### config.mk
export PLATFORM = asap7
export DESIGN_NAME = multi_ch_trigger_gen
export DESIGN_NICKNAME = d
export VERILOG_FILES = /design/src/rtl/multi_ch_trigger_gen.sv
export SDC_FILE = /design/constraint.sdc
export NUM_CORES = 1
export LEC_CHECK = 0
export ABC_CLOCK_PERIOD_IN_PS = 468
export BUFFER_PORTS_ARGS = -buffer_cell BUFx2_ASAP7_75t_R
export CORE_ASPECT_RATIO = 1.4
export CORE_MARGIN = 0.75
export CORE_UTILIZATION = 34
export CORNER = TC
export CTS_BUF_LIST = BUFx8_ASAP7_75t_R
export DETAILED_ROUTE_END_ITERATION = 8
export PLACE_DENSITY = 0.5
export SLEW_MARGIN = 20
export SYNTH_ARGS = -nofsm -noshare
export SYNTH_HDL_FRONTEND = slang
export SYNTH_SLANG_ARGS = --single-unit
### constraint.sdc
# times in ps, capacitances in fF
create_clock -name clk -period 468 [get_ports clk]
set_input_delay 93.6 -clock clk [delete_from_list [all_inputs] [get_ports clk]]
set_output_delay 93.6 -clock clk [all_outputs]
set_load 3 [all_outputs]
### src/rtl/multi_ch_trigger_gen.sv
// multi_ch_trigger_gen
//   Time-multiplexed trigger generator for ranging sensors. A sweep fires the
//   enabled channels in ascending order, one per slot. Each trigger line is
//   high for PULSE_US microseconds, and consecutive rises are SLOT_US apart.
//   A sweep is launched by a single-cycle start request (one-shot) or by en
//   (sweeps repeat back-to-back while en is high).
//
// Ports
//   clk          system clock
//   rst          asynchronous active-high reset
//   en           periodic sweep mode
//   start        one-shot sweep request (single-cycle pulse)
//   ch_mask      per-channel enables, latched at each sweep start
//   trigger      sensor trigger lines, one-hot or zero
//   trigger_tick one-cycle pulse on the first cycle of each trigger pulse
//   ch_idx       channel owning the current slot
//   busy         sweep in progress
//   sweep_done   one-cycle pulse when a sweep completes
module multi_ch_trigger_gen #(
    parameter int unsigned CLK_FREQ = 100_000_000,
    parameter int unsigned NUM_CH   = 4,
    parameter int unsigned PULSE_US = 10,
    parameter int unsigned SLOT_US  = 60000,
    parameter int unsigned CH_W     = (NUM_CH > 1) ? $clog2(NUM_CH) : 1
) (
    input  logic              clk,
    input  logic              rst,
    input  logic              en,
    input  logic              start,
    input  logic [NUM_CH-1:0] ch_mask,
    output logic [NUM_CH-1:0] trigger,
    output logic              trigger_tick,
    output logic [CH_W-1:0]   ch_idx,
    output logic              busy,
    output logic              sweep_done
);

    localparam int unsigned US_DIV = CLK_FREQ / 1_000_000;
    localparam int unsigned PRE_W  = (US_DIV > 1) ? $clog2(US_DIV) : 1;
    localparam int unsigned US_W   = $clog2(SLOT_US + 1);

    localparam logic [PRE_W-1:0] PRE_LAST   = PRE_W'(US_DIV - 1);
    localparam logic [US_W-1:0]  PULSE_LAST = US_W'(PULSE_US - 1);
    localparam logic [US_W-1:0]  SLOT_LAST  = US_W'(SLOT_US - 1);

    typedef enum logic [1:0] {
        S_IDLE,
        S_PULSE,
        S_WAIT
    } state_t;

    state_t            state;
    logic [PRE_W-1:0]  pre_cnt;
    logic [US_W-1:0]   us_cnt;
    logic [NUM_CH-1:0] mask_lat;

    logic              low_any;
    logic [CH_W-1:0]   low_ch;
    logic              nxt_any;
    logic [CH_W-1:0]   nxt_ch;
    logic              us_wrap;
    logic              pulse_end;
    logic              slot_end;

    // Comparison-based decode keeps out-of-range indices harmless when
    // NUM_CH is not a power of two.
    function automatic logic [NUM_CH-1:0] onehot(input logic [CH_W-1:0] idx);
        logic [NUM_CH-1:0] v;
        v = '0;
        for (int unsigned i = 0; i < NUM_CH; i++) begin
            v[i] = (32'(idx) == i);
        end
        return v;
    endfunction

    // low_*: first channel of a new sweep (live mask).
    // nxt_*: next latched channel strictly above the current slot.
    always_comb begin
        low_any = 1'b0;
        low_ch  = '0;
        nxt_any = 1'b0;
        nxt_ch  = '0;
        for (int unsigned i = 0; i < NUM_CH; i++) begin
            if (ch_mask[i] && !low_any) begin
                low_any = 1'b1;
                low_ch  = CH_W'(i);
            end
            if (mask_lat[i] && (i > 32'(ch_idx)) && !nxt_any) begin
                nxt_any = 1'b1;
                nxt_ch  = CH_W'(i);
            end
        end
    end

    // The counters are cleared on the rise edge. At edge e after the rise
    // they hold e-1 cycles, so the last cycle of a span of K microseconds is
    // the one where the prescaler wraps with us_cnt == K-1.
    assign us_wrap   = (pre_cnt == PRE_LAST);
    assign pulse_end = us_wrap && (us_cnt == PULSE_LAST);
    assign slot_end  = us_wrap && (us_cnt == SLOT_LAST);

    always_ff @(posedge clk or posedge rst) begin
        if (rst) begin
            state        <= S_IDLE;
            pre_cnt      <= '0;
            us_cnt       <= '0;
            mask_lat     <= '0;
            trigger      <= '0;
            trigger_tick <= 1'b0;
            ch_idx       <= '0;
            busy         <= 1'b0;
            sweep_done   <= 1'b0;
        end else begin
            trigger_tick <= 1'b0;
            sweep_done   <= 1'b0;

            if (state != S_IDLE) begin
                if (us_wrap) begin
                    pre_cnt <= '0;
                    us_cnt  <= us_cnt + 1'b1;
                end else begin
                    pre_cnt <= pre_cnt + 1'b1;
                end
            end

            case (state)
                S_IDLE: begin
                    if (start || en) begin
                        if (low_any) begin
                            mask_lat     <= ch_mask;
                            pre_cnt      <= '0;
                            us_cnt       <= '0;
                            trigger      <= onehot(low_ch);
                            trigger_tick <= 1'b1;
                            ch_idx       <= low_ch;
                            busy         <= 1'b1;
                            state        <= S_PULSE;
                        end else begin
                            sweep_done <= 1'b1;
                        end
                    end
                end

                S_PULSE: begin
                    if (pulse_end) begin
                        trigger <= '0;
                        state   <= S_WAIT;
                    end
                end

                S_WAIT: begin
                    if (slot_end) begin
                        if (nxt_any) begin
                            pre_cnt      <= '0;
                            us_cnt       <= '0;
                            trigger      <= onehot(nxt_ch);
                            trigger_tick <= 1'b1;
                            ch_idx       <= nxt_ch;
                            state        <= S_PULSE;
                        end else begin
                            sweep_done <= 1'b1;
                            // Periodic mode chains straight into the next
                            // sweep so busy never drops between sweeps.
                            if (en && low_any) begin
                                mask_lat     <= ch_mask;
                                pre_cnt      <= '0;
                                us_cnt       <= '0;
                                trigger      <= onehot(low_ch);
                                trigger_tick <= 1'b1;
                                ch_idx       <= low_ch;
                                state        <= S_PULSE;
                            end else begin
                                busy  <= 1'b0;
                                state <= S_IDLE;
                            end
                        end
                    end
                end

                default: begin
                    trigger <= '0;
                    busy    <= 1'b0;
                    state   <= S_IDLE;
                end
            endcase
        end
    end

endmodule

==> results of run 1 <==
-- flip-flops by register name, summed over array words and instances (netlist names) --
signal,flops
trigger_tick,1
state,2
trigger,4
us_cnt,16
sweep_done,1
pre_cnt,7
ch_idx,2
busy,1
mask_lat,3
-- cells in the final DEF (no fill, tap or decap), types with 6 or more instances in the layout --
master	count
OR2x2	10
BUFx2	16
OR4x1	7
TIEHIx1	37
OR5x1	7
AND3x1	22
OR3x1	12
OA21x2	12
INVx1	24
OAI21x1	7
NOR2x1	8
NAND2x1	20
XOR2x2	6
AND2x2	17
DFFASRHQNx1	37
OA211x2	7
-- routing by layer --
metal  track usage, %  part of all wire, %  vias up  wire (microns)
M1                  -                    -      870               -
M2               11.9                   36     1276             225
M3               15.3                   58       60             359
M4               1.48                  3.1       12              19
M5               2.26                  2.4        0              15
M6                  0                    0        0               0
M7                  0                    0        -               0
-- through the flow --
stage	power, W	util (%)
final	0.000133	41.0
after global routing	0.000138	41.0
after CTS	0.000135	41.0
after detailed placement	0.0000659	39.9
after global placement	0.0000660	39.9
after floorplan	0.0000635	-
-- cell type report --
cell class	count	area, sq um	share of cell area [%]
clock buffers	5	0.875	2.31
clock inverters	3	0.131	0.346
inverters	21	0.919	2.42
multi-input cells	163	16.6	43.8
flip-flops and latches	37	14.0	37.0
well taps	84	2.45	6.47
tie cells	37	1.62	4.27
repair buffers	17	1.25	3.31
-- path summary, 6_finish.rpt --
kind / startpoint / endpoint / slack (ps)
worst max-delay path: us_cnt[2]$_DFF_PP0_ / ch_idx[0]$_DFFE_PP0P_ / 101
worst min-delay path: trigger[3]$_DFFE_PP0P_ / trigger[3]$_DFFE_PP0P_ / 58
worst max register to register: us_cnt[2]$_DFF_PP0_ / ch_idx[0]$_DFFE_PP0P_ / 101
worst min register to register: trigger[3]$_DFFE_PP0P_ / trigger[3]$_DFFE_PP0P_ / 58
max in group asynchronous: rst / trigger[1]$_DFFE_PP0P_ / 297
min in group asynchronous: rst / mask_lat[2]$_DFFE_PP0P_ / 74
-- logic make-up after synthesis --
kind of cell / after synthesis
flip-flops: 37
AND/OR/NAND/NOR: 109
XOR/XNOR: 8
other: 1
buffers and inverters: 26
AO/OA/AOI/OAI: 46
-- power by group --
part	switching [W]	leakage [nW]	internal, W	total [W]
logic	0.00000621	23.5	0.00000216	0.00000839
registers	0	5.68	0.0000562	0.0000562
clock network	0.0000305	1.27	0.0000375	0.0000680
==> impl_results.md, run 1 <==
- Status: complete, no violations
- Worst path top cell family by delay: simple AND/OR/NAND/NOR gates
- Simple-Gate Fraction of Synth Area: 31.2%
- Routability Congestion: 0.552
- CTS buffer count: 5
- First-pass GRT wire length: 1.01 mm
- Synth area leaders: DFFASRHQNx1, AND3x1, NAND2x1, AND2x2, OA21x2
- Filler cell count: 514
- Ports: 17
- Post-synthesis xor/xnor area fraction: 4.01%
- CTS max path bufs: 2
- Reg clk slew, reported paths: 14 ps
- DR iter-0 viols: 32
- YS warnings: 1
- DR vias: 2,218
- Synth Cell Area: 32.0 sq um
- Crit-path cells: OR5x1 -> OR4x1 -> OR3x1 -> OA31x2 -> OR4x1 -> AND2x2
- # placed instances: 359
- Fraction of registers with async set/reset: 100%
- Non-Filler Instances: 367
- Fmax: 2720 MHz
- CTS root buf: BUFx8
- Synth cell types: 28
- Pins over their slew limit: 0
- PortBufs: 16
- Power density cells: 3500 nW/um^2
- WP depth: 6
- Worst Slack Setup Final: 101 ps
- Routed vias/inst: 6.04
- Syn Inst Count: 227
- Minimum clock period: 367 ps
- Drt drc: 0
- Max Cap Viol: 0
- Element type at the critical path end: flop
- Cts hold-fix bufs: 0
- Post-cts repair resize count: 0
- Synth Area per Inst: 0.141 sq um
- Seq cells post-synth: 37
- Fin nets: 290
- Adder and majority gate portion of the synthesized area: 0%
- Largest family of logic cells by synthesized area: simple AND/OR/NAND/NOR gates
- Post-synth top area share: 43.9%
- Total gr overflow: 0
- Sum Neg Setup Slack: 0 ps
- CTS tree: done
- Max incr delay on CP: 76 ps
- H-tree depth: 2
- Antenna Cells: 0
- HPWL Detailed: 467 microns
- Final hold slack: 58.5 ps
- Crit path DAT: 409 ps
- Placement Rows: 42
- Headroom to the max-slew limit: 60.4%
- Wire per inst: 1.69 microns
- Post-route ant nets: 0
- Drt pass-1 iters: 2
- Sequential-to-total area share from yosys stat: 43.9%
- CTS Sinks: 37
- Critical path launch point type: flop
- Fin. Hold Viols: 0
- Largest area contributor in the netlist: DFFASRHQNx1
- Core area: 92.5 sq um
- Die area: 126 sq um
- Final setup fails: 0
- GRT Total Usage: 6.43%
- Most numerous cell in the Yosys netlist: DFFASRHQNx1
- Pin count of the biggest net entering global routing: 28
- Crit path max fanout: 27
- Post-CTS setup buffer count: 0
- RSZ-0062 raised after global routing: no
- Compound-cell area share of the yosys netlist: 16.7%
- CP required: 510 ps
- CP max stage cell: DFFASRHQNx1
- Post-route cell area: 37.9 sq um
- VDD IR-drop max: 1.28 mV
- Share of cells above drive strength 1: 29.0%
- Crit path kind: reg2reg
- Hold path cells: 1
- Leakage: 30.4 nW
- Die H: 13.0 microns
- Most frequent CP cell: OR4x1
- Final period util: 78.5%
- Cell area after placement: 36.9 sq um
- Reg2Reg Depth: 6
- Clock latency on the worst-skew pair: 47 ps
- HP Class: reg2reg
- Worst slack, placed: 97.4 ps
- Synth cell count leaders: DFFASRHQNx1, AND3x1, INVx1, NAND2x1, AND2x2
- Vias in the first global route: 2,109
- Die W: 9.70 microns
- Slew of the pin with the lowest slew margin: 127 ps
- Clock skew: 2.22 ps
- Main flop type after synthesis: DFFASRHQNx1
- P&R area growth vs syn: 18.5%
- Starting Density: 34.6%
- Total routed wirelength: 620 microns
- Buf/Inv on CP: 0
No activity file was read; power rests on OpenSTA's default activity.
==> run 2, diff against run 1 <==
--- a/config.mk
+++ b/config.mk
@@ -5,7 +5,7 @@
 export SDC_FILE = /design/constraint.sdc
 export NUM_CORES = 1
 export LEC_CHECK = 0
-export ABC_CLOCK_PERIOD_IN_PS = 468
+export ABC_CLOCK_PERIOD_IN_PS = 370
 export BUFFER_PORTS_ARGS = -buffer_cell BUFx2_ASAP7_75t_R
 export CORE_ASPECT_RATIO = 1.4
 export CORE_MARGIN = 0.75
==> constraint.sdc (replaced) <==
# times in ps, capacitances in fF
create_clock -name clk -period 370 [get_ports clk]
set_input_delay 74 -clock clk [delete_from_list [all_inputs] [get_ports clk]]
set_output_delay 74 -clock clk [all_outputs]
set_load 3 [all_outputs]
==> impl_results.md, run 2 (synthesized netlist as in run 1, its figures left out) <==
- Status: complete, no violations (unchanged)
- VDD IR-drop max: 1.83 mV (was 1.28 mV)
- Antenna Cells: 0 (unchanged)
- Post-route cell area: 39.0 sq um (was 37.9 sq um)
- Reg-to-Reg End: us_cnt[13]$_DFF_PP0_ (was ch_idx[0]$_DFFE_PP0P_)
- Hold path cells: 3 (was 1)
- Overall power: 0.000175 W (was 0.000133 W)
- Placement Rows: 42 (unchanged)
- CTS Sinks: 37 (unchanged)
- Crit path DAT: 371 ps (was 409 ps)
- CP required: 401 ps (was 510 ps)
- Final period util: 92.1% (was 78.5%)
- Routed vias/inst: 6.05 (was 6.04)
- Reg2Reg Depth: 6 (unchanged)
- HP Class: in2reg (was reg2reg)
- Power density cells: 4490 nW/um^2 (was 3500 nW/um^2)
- Final hold slack: 55.6 ps (was 58.5 ps)
- Total gr overflow: 0 (unchanged)
- Fmax: 2940 MHz (was 2720 MHz)
- DRT M2 WL: 229 microns (was 225 microns)
- Clock skew: 2.46 ps (was 2.22 ps)
- Hold worst-path end: mask_lat[3]$_DFFE_PP0P_ (was trigger[3]$_DFFE_PP0P_)
- GRT Total Usage: 6.38% (was 6.43%)
- Area of the multi-input gates: 16.6 sq um (unchanged)
- Sum Neg Setup Slack: 0 ps (unchanged)
- Fin. Hold Viols: 0 (unchanged)
- Filler cell count: 517 (was 514)
- Crit path max fanout: 7 (was 27)
- H-tree depth: 2 (unchanged)
- Seq. cell area: 14.0 sq um (unchanged)
- Total routed wirelength: 621 microns (was 620 microns)
- Critical path launch point type: flop (unchanged)
- Worst r2r src: pre_cnt[6]$_DFF_PP0_ (was us_cnt[2]$_DFF_PP0_)
- Cell area after placement: 37.9 sq um (was 36.9 sq um)
- Ports: 17 (unchanged)
- Top flop regs: us_cnt x16, pre_cnt x7, trigger x4 (unchanged)
- Max Cap Viol: 0 (unchanged)
- Pins over their slew limit: 0 (unchanged)
- Wire per inst: 1.64 microns (was 1.69 microns)
- Worst Slack Setup Final: 29.4 ps (was 101 ps)
- Die area: 126 sq um (unchanged)
- Cts hold-fix bufs: 0 (unchanged)
- Fin nets: 302 (was 290)
- Core area: 92.5 sq um (unchanged)
- Commonest non-fill, non-tap cells in the layout: DFFASRHQNx1, TIEHIx1, INVx1, AND3x1, NAND2x1 (was DFFASRHQNx1, TIEHIx1, INVx1)
- Starting Density: 34.6% (unchanged)
- Clock latency on the worst-skew pair: 47 ps (about the same)
- Post-route ant nets: 0 (unchanged)
- Drt drc: 0 (unchanged)
- Hold wc startpoint: ch_mask[3] (was trigger[3]$_DFFE_PP0P_)
- Die H: 13.0 microns (unchanged)
- Reg clk slew, reported paths: 15 ps (was 14 ps)
- Final setup fails: 0 (unchanged)
- M4 WL: 25 microns (was 19 microns)
- Minimum clock period: 341 ps (was 367 ps)
- CTS tree: done (unchanged)
- RSZ-0062 raised after global routing: no (unchanged)
- Die W: 9.70 microns (unchanged)
- First-pass GRT wire length: 1.02 mm (was 1.01 mm)
- CTS root buf: BUFx8 (unchanged)
- Post-CTS setup buffer count: 0 (unchanged)
- Post-cts repair resize count: 0 (unchanged)
- Worst slack, placed: 31.1 ps (was 97.4 ps)
- M3 wire length: 351 microns (was 359 microns)
- CTS buffer count: 5 (unchanged)
- Setup slack, reg-to-reg: 29 ps (was 101 ps)
- Vias in the first global route: 2,259 (was 2,109)
- Pin count of the biggest net entering global routing: 38 (was 28)
- PortBufs: 16 (unchanged)
- Drt pass-1 iters: 2 (unchanged)
- Leakage: 33.0 nW (was 30.4 nW)
- DR vias: 2,286 (was 2,218)
- P&R area growth vs syn: 22.0% (was 18.5%)
- Headroom to the max-slew limit: 65.8% (was 60.4%)
- Routability Congestion: 0.554 (was 0.552)
- Element type at the critical path end: flop (unchanged)
- Max reg flops: 16 (unchanged)
- Share of cells above drive strength 1: 32.3% (was 29.0%)
- DR iter-0 viols: 25 (was 32)
- Crit path kind: reg2reg (unchanged)
- Top reg by flops: us_cnt (unchanged)
- HPWL Detailed: 477 microns (was 467 microns)
- Slew of the pin with the lowest slew margin: 110 ps (was 127 ps)
- CTS max path bufs: 2 (unchanged)
[run 2: layer usage]
metal,vias up,share of wire [%],global-route usage [%]
M1,893,-,-
M2,1311,37,11.8
M3,64,57,15.0
M4,18,4.0,1.55
M5,0,2.4,2.36
M6,0,0,0
M7,-,0,0
[run 2: where the power goes]
part / switching, W / internal [W] / leakage [nW] / total, W
sequential: 0 / 0.0000711 / 5.68 / 0.0000711
combinational: 0.00000783 / 0.00000297 / 25.9 / 0.0000108
clock: 0.0000378 / 0.0000554 / 1.46 / 0.0000932
[run 2: area by class of cell]
cell class                 instances  area share, %
timing repair buffer              29           5.90
sequential                        37           35.9
clock inverter                     1          0.112
tie                               37           4.15
inverter                          21           2.35
clock buffer                       6           2.69
multi-input combinational        163           42.6
tap                               84           6.28
[run 2: worst max path at each step]
stage                                     from                    to  slack (ps)  cells after the start
after floorplan           pre_cnt[0]$_DFF_PP0_  us_cnt[13]$_DFF_PP0_          26                      6
after global placement    pre_cnt[6]$_DFF_PP0_  us_cnt[13]$_DFF_PP0_          35                      6
after detailed placement  pre_cnt[6]$_DFF_PP0_  us_cnt[13]$_DFF_PP0_          31                      6
after CTS                 pre_cnt[6]$_DFF_PP0_  us_cnt[13]$_DFF_PP0_          29                      6
after global routing      pre_cnt[6]$_DFF_PP0_  us_cnt[13]$_DFF_PP0_          19                      6
final                     pre_cnt[6]$_DFF_PP0_  us_cnt[13]$_DFF_PP0_          29                      6
[run 2: critical path, stage by stage (launching register included)]
cell	delay, ps
DFFASRHQNx1	62
OR2x2	27
OR5x1	58
OR5x1	70
OR4x1	49
XOR2x2	37
AND2x4	18
[run 2: through the flow]
| stage | std cells | utilization (%) |
|---|---|---|
| 2_1_floorplan | 263 | - |
| 3_3_place_gp | 371 | 41.0 |
| 3_5_place_dp | 371 | 41.0 |
| 4_1_cts | 378 | 42.2 |
| 5_1_grt | 378 | 42.2 |
| 6_report | 378 | 42.2 |
==> run 3, diff against run 2 <==
--- a/config.mk
+++ b/config.mk
@@ -5,7 +5,7 @@
 export SDC_FILE = /design/constraint.sdc
 export NUM_CORES = 1
 export LEC_CHECK = 0
-export ABC_CLOCK_PERIOD_IN_PS = 370
+export ABC_CLOCK_PERIOD_IN_PS = 400
 export BUFFER_PORTS_ARGS = -buffer_cell BUFx2_ASAP7_75t_R
 export CORE_ASPECT_RATIO = 1.4
 export CORE_MARGIN = 0.75
==> constraint.sdc (replaced) <==
# times in ps, capacitances in fF
create_clock -name clk -period 400 [get_ports clk]
set_input_delay 80 -clock clk [delete_from_list [all_inputs] [get_ports clk]]
set_output_delay 80 -clock clk [all_outputs]
set_load 3 [all_outputs]
==> impl_results.md, run 3 (synthesized netlist as in run 1, its figures left out) <==
- Total gr overflow: 0 (unchanged)
- Filler cell count: 520 (was 517)
- Minimum clock period: 352 ps (was 341 ps)
- Final hold slack: 57.9 ps (was 55.6 ps)
- Status: complete, no violations (unchanged)
- Die H: 13.0 microns (unchanged)
- Top flop regs: us_cnt x16, pre_cnt x7, trigger x4 (unchanged)
- DR iter-0 viols: 76 (was 25)
- Starting Density: 34.6% (unchanged)
- Top reg by flops: us_cnt (unchanged)
- Max reg flops: 16 (unchanged)
- Core area: 92.5 sq um (unchanged)
- CTS buffer count: 5 (unchanged)
- Buf/Inv on CP: 1 (was 0)
- Reg clk slew, reported paths: 15 ps (about the same)
- DR vias: 2,258 (was 2,286)
- Reg2Reg Depth: 6 (unchanged)
- Worst slack, placed: 47.1 ps (was 31.1 ps)
- CTS Sinks: 37 (unchanged)
- Routed vias/inst: 6.05 (about the same)
- Drt drc: 0 (unchanged)
- Crit path kind: reg2reg (unchanged)
- VDD IR-drop max: 1.74 mV (was 1.83 mV)
- Post-cts repair resize count: 0 (unchanged)
- Ports: 17 (unchanged)
- Max incr delay on CP: 72 ps (was 70 ps)
- CTS tree: done (unchanged)
- # placed instances: 366 (was 371)
- RSZ-0062 raised after global routing: no (unchanged)
- WP depth: 6 (unchanged)
- PortBufs: 16 (unchanged)
- Hold path cells: 1 (was 3)
- Clock latency on the worst-skew pair: 47 ps (about the same)
- Antenna Cells: 0 (unchanged)
- H-tree depth: 2 (unchanged)
- Non-Filler Instances: 373 (was 378)
- Pins over their slew limit: 0 (unchanged)
- CTS max path bufs: 2 (unchanged)
- HPWL Detailed: 471 microns (was 477 microns)
- HP Class: reg2reg (was in2reg)
- First-pass GRT wire length: 1.02 mm (about the same)
- Crit path max fanout: 19 (was 7)
- Die W: 9.70 microns (unchanged)
- Element type at the critical path end: flop (unchanged)
- Max Cap Viol: 0 (unchanged)
- Fin nets: 297 (was 302)
- Share of cells above drive strength 1: 31.1% (was 32.3%)
- Vias in the first global route: 2,193 (was 2,259)
- Placement Rows: 42 (unchanged)
- Routability Congestion: 0.561 (was 0.554)
- Overall power: 0.000163 W (was 0.000175 W)
- Sum Neg Setup Slack: 0 ps (unchanged)
- Post-CTS setup buffer count: 0 (unchanged)
- Fmax: 2840 MHz (was 2940 MHz)
- CP max stage cell: DFFASRHQNx1 (was OR5x1)
- CP required: 442 ps (was 401 ps)
- Crit-path cells: OR5x1 -> OR4x1 -> OR3x1 -> OA31x2 -> BUFx3 -> OA21x2 (was OR2x2 -> OR5x1 -> OR5x1 -> OR4x1 -> XOR2x2 -> AND2x4)
- Drt pass-1 iters: 3 (was 2)
- Slew of the pin with the lowest slew margin: 116 ps (was 110 ps)
- Final setup fails: 0 (unchanged)
- Wire per inst: 1.69 microns (was 1.64 microns)
- Die area: 126 sq um (unchanged)
- Worst path top cell family by delay: simple AND/OR/NAND/NOR gates (unchanged)
- Final period util: 88.0% (was 92.1%)
- Total routed wirelength: 631 microns (was 621 microns)
- Post-route ant nets: 0 (unchanged)
- CTS root buf: BUFx8 (unchanged)
- Worst Slack Setup Final: 48.2 ps (was 29.4 ps)
- Power density cells: 4230 nW/um^2 (was 4490 nW/um^2)
- Fin. Hold Viols: 0 (unchanged)
- Commonest non-fill, non-tap cells in the layout: DFFASRHQNx1, TIEHIx1, INVx1, AND3x1, NAND2x1 (unchanged)
- Leakage: 32.1 nW (was 33.0 nW)
- P&R area growth vs syn: 20.7% (was 22.0%)
- Critical path launch point type: flop (unchanged)
- Crit path DAT: 394 ps (was 371 ps)
- Cts hold-fix bufs: 0 (unchanged)
- Clock skew: 2.09 ps (was 2.46 ps)
- Pin count of the biggest net entering global routing: 38 (unchanged)
- GRT Total Usage: 6.45% (was 6.38%)
- Headroom to the max-slew limit: 63.8% (was 65.8%)
## run 3: cell count changes in the layout (fill, tap and decap cells not counted)
cell,change
BUFx3,-5
## run 3: per-stage QoR
stage               utilization, %  cell area [sq um]
floorplan                        -               33.5
global placement              40.5               37.5
detailed placement            40.5               37.5
CTS                           41.7               38.6
global route                  41.7               38.6
finish                        41.7               38.6
## run 3: worst register-to-register path: cells and delay by family (launching register included)
| kind | cells | stage delay (ps) |
|---|---|---|
| compound gates | 2 | 83 |
| buf+inv | 1 | 42 |
| flops | 1 | 72 |
| simple gates | 3 | 150 |
## run 3: final cells by class
class | instances | area [sq um] | share of cell area, %
Clock inverter | 1 | 0.0437 | 0.113
Timing Repair Buffer | 24 | 1.87 | 4.84
Inverter | 21 | 0.919 | 2.38
Multi-Input combinational cell | 163 | 16.6 | 43.0
Tie cell | 37 | 1.62 | 4.20
Sequential cell | 37 | 14.0 | 36.4
Clock buffer | 6 | 1.05 | 2.72
Tap cell | 84 | 2.45 | 6.35
## run 3: per-layer routing
layer,global-route usage [%],up-vias,wire length (microns)
M2,12.1,1309,226
M6,0,0,0
M1,-,883,-
M4,1.52,13,20
M7,0,-,0
M5,2.39,0,18
M3,15.1,53,364
## run 3: power breakdown
group	switching (W)	internal [W]	leakage [nW]	total (W)
registers	0	0.0000658	5.68	0.0000658
logic	0.00000721	0.00000253	24.9	0.00000976
clock network	0.0000361	0.0000513	1.46	0.0000875
total	0.0000433	0.000120	32.1	0.000163
## run 3: worst paths after layout
path | start | end | slack, ps
max | us_cnt[3]$_DFF_PP0_ | ch_idx[1]$_DFFE_PP0P_ | 48
min | trigger[3]$_DFFE_PP0P_ | trigger[3]$_DFFE_PP0P_ | 58
max reg2reg | us_cnt[3]$_DFF_PP0_ | ch_idx[1]$_DFFE_PP0P_ | 48
min reg2reg | trigger[3]$_DFFE_PP0P_ | trigger[3]$_DFFE_PP0P_ | 58
max in group asynchronous | rst | trigger[1]$_DFFE_PP0P_ | 301
min in group asynchronous | rst | mask_lat[3]$_DFFE_PP0P_ | 69
